===== src/rtl/avg_seq_ctrl.sv =====
`default_nettype none
`timescale 1ns/1ps
// ============================================================================
// Module   : avg_seq_ctrl
// Purpose  : Sequenced signed averager. Samples stream in over a valid/ready
//            port and are summed with one shared adder. The sum is then passed
//            NSHIFT times through one arithmetic right shifter by a latched
//            amount, and the low DATAW bits are offered on a valid/ready output.
// Revision : 1.0 - initial release
// ============================================================================
module avg_seq_ctrl #(
  parameter int DATAW  = 16,
  parameter int ACCW   = 32,
  parameter int NSAMP  = 8,
  parameter int NSHIFT = 3
) (
  input  logic             clk,
  input  logic             rst,
  input  logic             clr,
  input  logic             in_valid,
  output logic             in_ready,
  input  logic [DATAW-1:0] in_data,
  input  logic [7:0]       sa,
  output logic             out_valid,
  input  logic             out_ready,
  output logic [DATAW-1:0] avg,
  output logic             busy
);

  localparam int CNTW = $clog2(NSAMP + 1);
  localparam int SHW  = $clog2(NSHIFT + 1);

  localparam logic [1:0] S_IDLE  = 2'd0;
  localparam logic [1:0] S_ACCUM = 2'd1;
  localparam logic [1:0] S_SHIFT = 2'd2;
  localparam logic [1:0] S_DONE  = 2'd3;

  localparam logic [CNTW-1:0] CNT_LAST = CNTW'(NSAMP - 1);
  localparam logic [SHW-1:0]  SH_LAST  = SHW'(NSHIFT - 1);

  logic [1:0]             state;
  logic [1:0]             state_nxt;
  logic signed [ACCW-1:0] acc;
  logic [CNTW-1:0]        cnt;
  logic [SHW-1:0]         shcnt;
  logic [7:0]             sa_l;

  logic                   accept;
  logic                   last_sample;
  logic                   last_shift;
  logic signed [ACCW-1:0] sample_ext;
  logic signed [ACCW-1:0] add_a;
  logic signed [ACCW-1:0] sum;
  logic signed [ACCW-1:0] acc_shifted;

  // Shared datapath: one adder (first sample adds to zero) and one shifter.
  always_comb begin
    sample_ext  = ACCW'($signed(in_data));
    add_a       = (state == S_ACCUM) ? acc : '0;
    sum         = add_a + sample_ext;
    acc_shifted = acc >>> sa_l;
    last_sample = (state == S_IDLE) ? (NSAMP == 1) : (cnt == CNT_LAST);
    last_shift  = (shcnt == SH_LAST);
  end

  // State register.
  always_ff @(posedge clk or negedge rst) begin
    if (!rst) begin
      state <= S_IDLE;
    end else begin
      state <= state_nxt;
    end
  end

  // Next-state decode; clr overrides every other transition.
  always_comb begin
    state_nxt = state;
    if (clr) begin
      state_nxt = S_IDLE;
    end else begin
      case (state)
        S_IDLE:  if (accept) state_nxt = last_sample ? S_SHIFT : S_ACCUM;
        S_ACCUM: if (accept && last_sample) state_nxt = S_SHIFT;
        S_SHIFT: if (last_shift) state_nxt = S_DONE;
        S_DONE:  if (out_ready) state_nxt = S_IDLE;
        default: state_nxt = S_IDLE;
      endcase
    end
  end

  // Outputs decoded from state only, plus the internal accept strobe.
  always_comb begin
    in_ready = (state == S_IDLE) || (state == S_ACCUM);
    busy     = (state != S_IDLE);
    accept   = in_valid && in_ready;
  end

  // Accumulator, counters, latched shift amount and result register.
  always_ff @(posedge clk or negedge rst) begin
    if (!rst) begin
      acc       <= '0;
      cnt       <= '0;
      shcnt     <= '0;
      sa_l      <= '0;
      avg       <= '0;
      out_valid <= 1'b0;
    end else if (clr) begin
      acc       <= '0;
      cnt       <= '0;
      shcnt     <= '0;
      out_valid <= 1'b0;
    end else begin
      case (state)
        S_IDLE: begin
          if (accept) begin
            acc   <= sum;
            cnt   <= CNTW'(1);
            sa_l  <= sa;
            shcnt <= '0;
          end
        end
        S_ACCUM: begin
          if (accept) begin
            acc <= sum;
            cnt <= cnt + CNTW'(1);
            if (last_sample) shcnt <= '0;
          end
        end
        S_SHIFT: begin
          acc   <= acc_shifted;
          shcnt <= shcnt + SHW'(1);
          if (last_shift) begin
            avg       <= acc_shifted[DATAW-1:0];
            out_valid <= 1'b1;
          end
        end
        S_DONE: begin
          if (out_ready) out_valid <= 1'b0;
        end
        default: begin
          out_valid <= 1'b0;
        end
      endcase
    end
  end

endmodule
`default_nettype wire

===== config.mk =====
export PLATFORM = ihp-sg13g2
export DESIGN_NAME = avg_seq_ctrl
export DESIGN_NICKNAME = d
export VERILOG_FILES = /design/src/rtl/avg_seq_ctrl.sv
export SDC_FILE = /design/constraint.sdc
export NUM_CORES = 1
export LEC_CHECK = 0
export BUFFER_PORTS_ARGS = -buffer_cell sg13g2_buf_2
export CORE_UTILIZATION = 45
export CTS_CLUSTER_SIZE = 4
export DETAILED_ROUTE_END_ITERATION = 8
export PLACE_DENSITY = 0.7
export SYNTH_ARGS = -nofsm -noshare
export SYNTH_HDL_FRONTEND = slang
export SYNTH_SLANG_ARGS = --single-unit
export TNS_END_PERCENT = 5

===== constraint.sdc =====
create_clock -name clk -period 2.9 [get_ports clk]
set_clock_uncertainty 0.2 [all_clocks]
set_input_delay 0.29 -clock clk [delete_from_list [all_inputs] [get_ports clk]]
set_output_delay 0.29 -clock clk [all_outputs]
set_load 0.05 [all_outputs]

### Word level (Yosys, flattened, before mapping)

Cells that the tools add are included.

* flip-flop bits (word level): 65
* bits in latches: 0
* bits in writable memories: 0
* bits in read-only memories: 0
* input bits: 29
* logic and storage cells: 66
* memories: 0

* add/sub/neg operators: 3
* multiply operators: 0
* divide/modulo/power cells: 0
* magnitude comparators: 0
* equal/unequal tests: 12
* shifts and indexed selects: 1
* multiplexer cells: 25
* bitwise logic cells: 1
* reductions and logical operators: 17

Operator list (number)
* $mux 32: 3
* $pmux 32 s2: 1
* $add 32x16->32: 1
* $sshr 32x8->32: 1
* $mux 2: 10
* $ne 3x3->1 const B: 5
* $mux 4: 3
* $reduce_and 3->1: 4
* $reduce_bool 3->1: 3
* $pmux 2 s4: 1
* $pmux 4 s2: 1
* $reduce_and 4->1: 2
* $eq 2x2->1 const B: 3
* $pmux 2 s3: 1
* $add 4x1->4 const B: 1
* $eq 4x3->1 const B: 1
* $mux 1: 4
* $reduce_bool 4->1: 1
* $ne 3x1->1 const B: 1
* $ne 3x2->1 const B: 1
* $add 2x1->2 const B: 1
* $eq 2x1->1 const B: 1
* $logic_and 1x1->1: 2
* $logic_not 2->1: 1
* 6 further kinds: 6

### Logic depth before layout (Yosys ltp)

Gate-level depths: netlist (run 1).

* depth after elaboration: 7
* gate-level depth with buffers: 16

### Worst setup path before layout (run 1)

Ideal clock, no wire load.

* path kind: input to register
* start point: input port in_data[9]
* end point: register acc[30]
* arrival time: 1849 ps
* required time: 2580 ps
* path slack: 731 ps
* cell stages on the path: 14
* buffers on the path: 3
* cell sequence: buf_2 -> and2_1 -> or2_1 -> nand4_1 -> o21ai_1 -> a221oi_1 -> buf_2 -> o21ai_1 -> buf_4 -> o21ai_1 -> o21ai_1 -> mux2_1 -> nor4_1 -> nand2b_1

* word-level cells in the longest chain between the ends: 4

RTL lines
* start, declared: RTL line 22 `input logic [DATAW-1:0] in_data,`
* $add 32x16->32: RTL line 60 `sum = add_a + sample_ext;`
* $mux 32: RTL line 115, 123
* $pmux 32 s2: RTL line 113 `case (state)`
* $mux 32: RTL line 107 `end else if (clr) begin`
* end signal, assigned: RTL line 116 `acc <= sum;`
* end signal, assigned: RTL line 124 `acc <= sum;`
* end signal, assigned: RTL line 130 `acc <= acc_shifted;`
* end, declared: RTL line 43 `logic signed [ACCW-1:0] acc;`

No other way between the ends. The select of a mux whose other input is x is not followed.
A chain may end at the register's enable or synchronous reset.

### Worst setup path after layout (run 1)

* start point: register state[0]
* end point: register acc[31]

* word-level cells in the longest chain between the ends: 6
* elaborated cells on any way between the ends: 14
* classes of those cells: 1 x add/sub; 3 x eq/ne; 4 x mux; 6 x reduce/logical

RTL lines
* start, declared: RTL line 41 `logic [1:0] state;`
* start signal, assigned: RTL line 71 `state <= state_nxt;`
* $eq 2x1->1: RTL line 59, 93, 113
* $mux 32: RTL line 59 `add_a = (state == S_ACCUM) ? acc : '0;`
* $add 32x16->32: RTL line 60
* $mux 32: RTL line 115, 123
* $pmux 32 s2: RTL line 113
* $mux 32: RTL line 107

Parallel ways exist; a longest one is shown, timed or not. The select of a mux whose other input is x is not followed.

==> reports/qor.txt, run 1 <==
Max-fanout violation count: 1
Measured slew at the worst slew-check pin: 0.593 ns
Routability cong.: 0.491
FF/Latch Area: 3180 um2
Wire length on Metal2: 15200 um
Slowest CP cell: o21ai_1
Die ar.: 41600 um2
Syn Inst Count: 1012
Max Clock Freq: 394 MHz
PnR worst setup slack: 0.360 ns
Largest net degree at the start of global routing: 17
Count leader, synth: o21ai_1
Synthesized Nets: 1041
Synth cell count leaders: 131 x o21ai_1, 108 x nand2_1, 99 x buf_1, 99 x nor2_1, 95 x mux2_1
Most used cell, CP: o21ai_1
Num rows: 44
Relative slew slack: 0.763
P_leak: 933 nW
Initial Util: 0.459
Post-synth top area share: 0.248
Critical Path End Type: register
Share of cells above drive strength 1: 0.0653
Sink Count: 65
RSZ-0062 raised after global routing: no
Antenna violations before repair: 0
DPL Wire Length: 25300 um
TritonCTS buffer count: 17
Die W: 204 um
GRT Resource Usage Total: 0.101
Max-slew violation count: 0
Post-layout util: 0.508
Unique masters post-synth: 34
Buf+Inv Stages, Crit Path: 1
Placed Cells: 1062
Power Dens Cells: 283 nW/um2
I/O Pins: 48
Routed wl Metal3: 13800 um
Area of the multi-input gates: 8620 um2
Worst EP arrival: 2.51 ns
Vias in the first global route: 7283
CTS H-tree lvls: 4
Nets: 1119
1st-iter DRT viols: 674
Dpl ws: 0.301 ns
Clock Tree Root: buf_8
CTS tree: done
Antenna Cells: 0
Clock latency on the worst-skew pair: 0.30 ns
Layout Cells excl Fill: 1103
Setup TNS: 0 ns
Die H: 204 um
Sequential element share of the synthesized area: 0.248
Kind of critical path: reg -> reg
# resized after CTS: 0
Max-Cap Viols: 0
Status: finished, violations left
Final Hold Vio Count: 0
IO Port Bufs: 47
CORE AREA: 28000 um2
Worst-path clk slew: 0.03 ns
Final Cycle Share: 0.876
Synth Cell Area: 12900 um2
Worst R2R Setup Slack: 0.36 ns
Failing checks: max-fanout violations
Global route overflow: 0
CP delay by family, top: simple AND/OR/NAND/NOR gates
Worst path required time: 2.87 ns
DRC violations left: 0
FILL cells: 1666
First-pass GRT wire length: 48600 um
Routed Antenna Nets: 0
WL per Instance: 28.7 um
Critical-path cell list: nor2b_2, or2_1, nand4_1, nor4_1, a221oi_1, o21ai_1, buf_1, nand2_1, and2_1, o21ai_1, mux2_1, a21oi_1
Detailed-router iteration count before antenna repair: 5
Metal4 WL: 2690 um
Synth area leaders: dfrbpq_1 25%, mux2_1 13%, o21ai_1 9.2%
Vias: 7702
CTS hold repair buffers: 9
Tmin final: 2.54 ns
Min-delay worst type: in -> reg
Synth warnings: 1
Dominant cell type by area after synthesis: dfrbpq_1
Total Wirelength: 31600 um
DR top layer: Metal5
Synth Area per Inst: 12.7 um2
Seq cells post-synth: 65
Area delta synth->final: 10.8%
Critical path peak fanout: 7
Worst path max stage delay: 0.35 ns
Commonest register cell after synthesis: dfrbpq_1
Startpoint types: register
Post-CTS Setup Inserts: 0
Via-to-Cell Ratio: 6.98
Clk buf depth: 2
Maximum VDD drop: 4.93 mV
Final setup viols: 0
# Taps: 0
worst min-delay path, stage by stage:
cell and delay, ns:
buf_2 0.09, nor3_1 0.06, a21o_1 0.07
cells by family after synthesis:
| logic type | after synthesis | share of synthesized area |
|---|---|---|
| compound gates | 275 | 0.209 |
| xor+xnor | 35 | 0.0395 |
| buf+inv | 143 | 0.0813 |
| flops | 65 | 0.248 |
| mux | 106 | 0.167 |
| simple gates | 388 | 0.255 |
registers in the layout (all words and copies together) (netlist names):
| name | cells |
|---|---|
| sa_l | 8 |
| shcnt | 2 |
| acc | 32 |
| avg | 16 |
| cnt | 4 |
| out_valid | 1 |
| state | 2 |
stage by stage:
step                      hold slack (ns)  total power [W]  cell area [um2]
after detailed placement           0.0869          0.00280            13300
final                              0.0553          0.00403            14200
after CTS                          0.0416          0.00403            14200
after global routing               0.0461          0.00423            14200
after floorplan                    0.0806          0.00245            12900
after global placement             0.0783          0.00279            13300
final timing paths:
kind                       startpoint       to  depth (start not counted)
max in group asynchronous         rst  acc[16]                          5
min in group asynchronous         rst  avg[14]                          2
max reg2reg                  state[0]  acc[31]                         12
min                               clr  acc[13]                          3
min reg2reg                   avg[13]  avg[13]                          2
max                          state[0]  acc[31]                         12
cell usage in the layout, fill, tap and decap left out, drive strengths merged, types with 27 or more instances in the layout:
cell type,count
nand2b,27
nand3,28
nand2,109
a21oi,84
buf,179
nor2,99
o21ai,131
a22oi,29
mux2,95
nor3,31
dfrbpq,65
inv,46
final cells by class:
cell class	count	area share
Clock buffer	17	0.0526
Clock inverter	15	0.00574
Inverter	31	0.0119
Multi-Input combinational cell	804	0.606
Sequential cell	65	0.224
Timing Repair Buffer	171	0.100
where the power goes:
part	total [W]	internal (W)	switching, W
Combinational	0.00142	0.000614	0.000809
Clock	0.00120	0.000840	0.000361
Sequential	0.00141	0.00133	0.0000778
Total	0.00403	0.00278	0.00125
layer usage:
metal / vias to the layer above / track usage
Metal1: 3755 / -
Metal5: - / 0
Metal2: 3569 / 0.252
Metal3: 376 / 0.155
Metal4: 2 / 0.00728
(Power assumes the default switching activity.)
==> run 2: changes to the inputs <==
- clock period: 2.9 -> 2.7 ns (I/O delays scaled with it)
==> reports/qor.txt, run 2 (synthesized netlist as in run 1, its figures left out) <==
Status: finished, violations left
Failing checks: max-fanout violations
Most frequent cells in the layout: 131 x o21ai_1, 111 x buf_1, 108 x nand2_1
Worst EP arrival: 2.49 ns
Final setup viols: 0
Total Wirelength: 31300 um
Share of cells above drive strength 1: 0.0712
Routed Antenna Nets: 0
Placed Cells: 1065
Die W: 204 um
IO Port Bufs: 47
Clk buf depth: 2
Largest net degree at the start of global routing: 17
Commonest non-fill, non-tap cell in the layout: o21ai_1
First-pass GRT wire length: 48700 um
Min-delay worst type: in -> async
Metal4 WL: 2260 um
Die ar.: 41600 um2
Vias: 7644
Antenna Cells: 0
Nets: 1125
Largest register FFs: 32
Kind of critical path: reg -> reg
Final Cycle Share: 0.935
RSZ-0062 raised after global routing: no
Max Clock Freq: 396 MHz
Layout Cells excl Fill: 1109
TritonCTS buffer count: 17
Clock latency on the worst-skew pair: 0.30 ns
Startpoint types: register
Critical path peak fanout: 7
Worst path required time: 2.67 ns
CTS tree: done
Detailed-router iteration count before antenna repair: 5
Antenna violations before repair: 0
Maximum VDD drop: 6.33 mV
I/O Pins: 48
Final Hold Vio Count: 0
FILL cells: 1686
CTS H-tree lvls: 4
R2R depth: 12
Largest Register: acc
P_leak: 926 nW
Clock Tree Root: buf_8
CORE AREA: 28000 um2
Max-slew violation count: 0
# Taps: 0
DRC violations left: 0
Max-fanout violation count: 1
Routed wl Metal3: 13900 um
Wire length on Metal2: 15200 um
# resized after CTS: 0
Max-Cap Viols: 0
Sink Count: 65
Global route overflow: 0
Die H: 204 um
Via-to-Cell Ratio: 6.89
Area delta synth->final: 11.5%
WL per Instance: 28.2 um
GRT Resource Usage Total: 0.100
DPL Wire Length: 25100 um
Power Dens Cells: 304 nW/um2
Setup TNS: 0 ns
Vias in the first global route: 7442
Measured slew at the worst slew-check pin: 0.596 ns
Largest regs: acc (32), avg (16), sa_l (8)
Worst-path clk slew: 0.03 ns
Tmin final: 2.52 ns
Num rows: 44
Routability cong.: 0.502
Initial Util: 0.459
Critical Path End Type: register
Relative slew slack: 0.762
1st-iter DRT viols: 541
==> run 2: changes by cell type in the layout (fill, tap and decap cells not counted) <==
cell	delta
buf_1	-1
buf_2	+4
buf_4	+1
buf_8	+2
==> run 2: worst max-delay path, stage by stage (launching register included) <==
cell      delay [ns]
dfrbpq_1        0.22
a21o_1          0.14
a221oi_1        0.23
or3_2           0.17
a21oi_2         0.08
a221oi_1        0.22
buf_2           0.15
a21oi_1         0.11
nand2b_1        0.15
nor4_1          0.25
mux2_1          0.22
nor3_1          0.16
o21ai_1         0.09
==> run 2: worst paths after layout <==
| check | startpoint | to | slack [ns] |
|---|---|---|---|
| max in group asynchronous | rst | cnt[1] | 1.58 |
| worst min-delay path | rst | sa_l[5] | 0.01 |
| worst min register to register | avg[14] | avg[14] | 0.09 |
| min in group clk | out_ready | state[1] | 0.05 |
| worst max-delay path | acc[0] | acc[27] | 0.18 |
| worst max register to register | acc[0] | acc[27] | 0.18 |
==> run 2: stage by stage <==
step / instance area [um2] / worst slack (ns) / utilization / hold WS [ns] / power, W
finish: 14300 / 0.176 / 0.511 / 0.0118 / 0.00435
global route: 14300 / 0.0156 / 0.511 / 0.00197 / 0.00454
CTS: 14300 / 0.0792 / 0.510 / 0.000191 / 0.00434
detailed placement: 13300 / 0.0131 / 0.476 / 0.0823 / 0.00302
global placement: 13300 / 0.0896 / 0.476 / 0.0782 / 0.00301
floorplan: 12900 / 0.551 / - / 0.0806 / 0.00264
==> run 2: routing by layer <==
| layer | vias up | GRT usage | share of wire |
|---|---|---|---|
| Metal1 | 3761 | - | - |
| Metal2 | 3557 | 0.247 | 0.49 |
| Metal3 | 326 | 0.156 | 0.44 |
| Metal4 | 0 | 0.00675 | 0.072 |
| Metal5 | - | 0 | 0 |
==> run 2: area by class of cell <==
class	instances	area (um2)	area share
Clock buffer	17	749	0.0523
Sequential cell	65	3180	0.222
Multi-Input combinational cell	804	8620	0.602
Inverter	31	169	0.0118
Timing Repair Buffer	177	1520	0.106
Clock inverter	15	81.6	0.00570
==> run 2: where the power goes <==
part / switching [W] / internal (W)
clock network: 0.000395 / 0.000902
logic: 0.000865 / 0.000671
registers: 0.0000897 / 0.00143
total: 0.00135 / 0.00300
==> run 2: repair_timing <==
action,in CTS,in global routing
endpoints found under the hold margin,9,0
setup buffers,0,3
hold buffers,9,0
endpoints found under the setup margin,0,5
==> run 3: changes to the inputs <==
- CORE_MARGIN: default -> 22
- MAX_ROUTING_LAYER: default -> Metal4
==> reports/qor.txt, run 3 (synthesized netlist as in run 1, its figures left out) <==
Status: finished, violations left
Failing checks: max-fanout violations
Max-slew violation count: 0
Total Wirelength: 31300 um
Final Cycle Share: 0.932
Global route overflow: 0
First-pass GRT wire length: 48500 um
Startpoint types: register
Worst path max stage delay: 0.28 ns
Die H: 213 um
# resized after CTS: 0
Kind of critical path: reg -> reg
Die W: 213 um
Worst R2R Setup Slack: 0.18 ns
Dpl ws: 0.157 ns
Critical Path End Type: register
Clock latency on the worst-skew pair: 0.30 ns
Max Clock Freq: 397 MHz
Vias in the first global route: 7384
Die ar.: 45400 um2
Routed Antenna Nets: 0
Worst Hold Endpoint: state[1]
Largest Register: acc
P_leak: 928 nW
Antenna Cells: 0
Min-delay worst type: in -> reg
Largest register FFs: 32
CORE AREA: 28000 um2
Tmin final: 2.52 ns
Slowest CP cell: a21oi_1
FF-to-FF End: acc[31]
GRT Resource Usage Total: 0.128
Antenna violations before repair: 0
Detailed-router iteration count before antenna repair: 4
TritonCTS buffer count: 17
Worst-path clk slew: 0.03 ns
R2R depth: 12
Final setup viols: 0
Vias: 7715
Largest net degree at the start of global routing: 17
Maximum VDD drop: 9.56 mV
Nets: 1125
CP delay by family, top: compound AO/OA/AOI/OAI gates
Most used cell, CP: o21ai_1
# Taps: 0
Critical path peak fanout: 7
Share of cells above drive strength 1: 0.0685
Hold Crit Start: out_ready
CTS H-tree lvls: 4
DRC violations left: 0
RSZ-0062 raised after global routing: no
IO Port Bufs: 47
Area delta synth->final: 11.2%
Buf+Inv Stages, Crit Path: 1
WL per Instance: 28.2 um
Num rows: 44
Power Dens Cells: 303 nW/um2
Via-to-Cell Ratio: 6.96
Worst path required time: 2.67 ns
Clk buf depth: 2
Most frequent cells in the layout: 131 x o21ai_1, 113 x buf_1, 108 x nand2_1
Post-layout util: 0.510
Clock Tree Root: buf_8
Initial Util: 0.459
Measured slew at the worst slew-check pin: 0.504 ns
Routability cong.: 0.641
Hold Path Cell Cnt: 4
Setup TNS: 0 ns
I/O Pins: 48
Largest regs: acc (32), avg (16), sa_l (8)
Critical-path cell list: nor2b_2, or2_1, nand4_1, o21ai_1, a221oi_1, buf_2, a21oi_1, o21ai_1, and2_1, o21ai_1, mux2_1, a21oi_1
Commonest non-fill, non-tap cell in the layout: o21ai_1
Max-fanout violation count: 1
Worst EP arrival: 2.48 ns
Final Hold Vio Count: 0
Max-Cap Viols: 0
PnR worst setup slack: 0.184 ns
DPL Wire Length: 25200 um
Worst R2R Start: state[0]
CTS tree: done
Relative slew slack: 0.799
Sink Count: 65
1st-iter DRT viols: 543
[run 3: cell count changes in the layout (fill, tap and decap cells not counted), sizes merged]
cell	before	now
buf	185	184
dlygate4sd3	9	10
[run 3: cell type report]
cell class                 instances  area (um2)
sequential                        65        3180
fill                            1688       13700
multi-input combinational        804        8620
clock buffer                      17         749
clock inverter                    15        81.6
timing repair buffer             177        1490
inverter                          31         169
[run 3: power by group]
part,total [W],switching [W],internal [W]
sequential,0.00151,0.0000814,0.00143
combinational,0.00153,0.000869,0.000664
clock,0.00128,0.000380,0.000902
[run 3: worst max path at each step]
stage | to | start | cells past startpoint | slack [ns]
CTS | acc[30] | state[0] | 12 | 0.23
finish | acc[31] | state[0] | 12 | 0.18
floorplan | acc[30] | in_data[9] | 14 | 0.55
detailed placement | acc[27] | in_data[0] | 13 | 0.16
global placement | acc[24] | in_data[0] | 13 | 0.19
global route | acc[27] | state[1] | 13 | 0.03
[run 3: stage by stage]
stage	instances	total power, W	instance area, um2	hold WS, ns
after floorplan	1012	0.00264	12900	0.0806
after global placement	1064	0.00299	13300	0.0722
after detailed placement	1064	0.00301	13300	0.0789
after CTS	1105	0.00431	14300	0.00786
after global routing	1109	0.00453	14300	0.0471
final	1109	0.00433	14300	0.0540
[run 3: worst reg2reg max path: stages, from the launching register on]
cell      delay, ns
dfrbpq_1       0.21
nor2b_2        0.19
or2_1          0.12
nand4_1        0.20
o21ai_1        0.19
a221oi_1       0.13
buf_2          0.15
a21oi_1        0.29
o21ai_1        0.20
and2_1         0.12
o21ai_1        0.14
mux2_1         0.20
a21oi_1        0.06
[run 3: routing by layer]
metal	vias to the layer above	GRT usage	wire length, um
Metal1	3773	-	-
Metal2	3636	0.234	15400
Metal3	306	0.142	13800
Metal4	0	0.00227	2090
Metal5	-	-	0
[run 3: repair_timing]
item | 4_1_cts | 5_1_grt
endpoints found under the setup margin | 0 | 1
hold buffers | 9 | 1
setup buffers | 0 | 3
hold endpoints to repair | 12 | 2
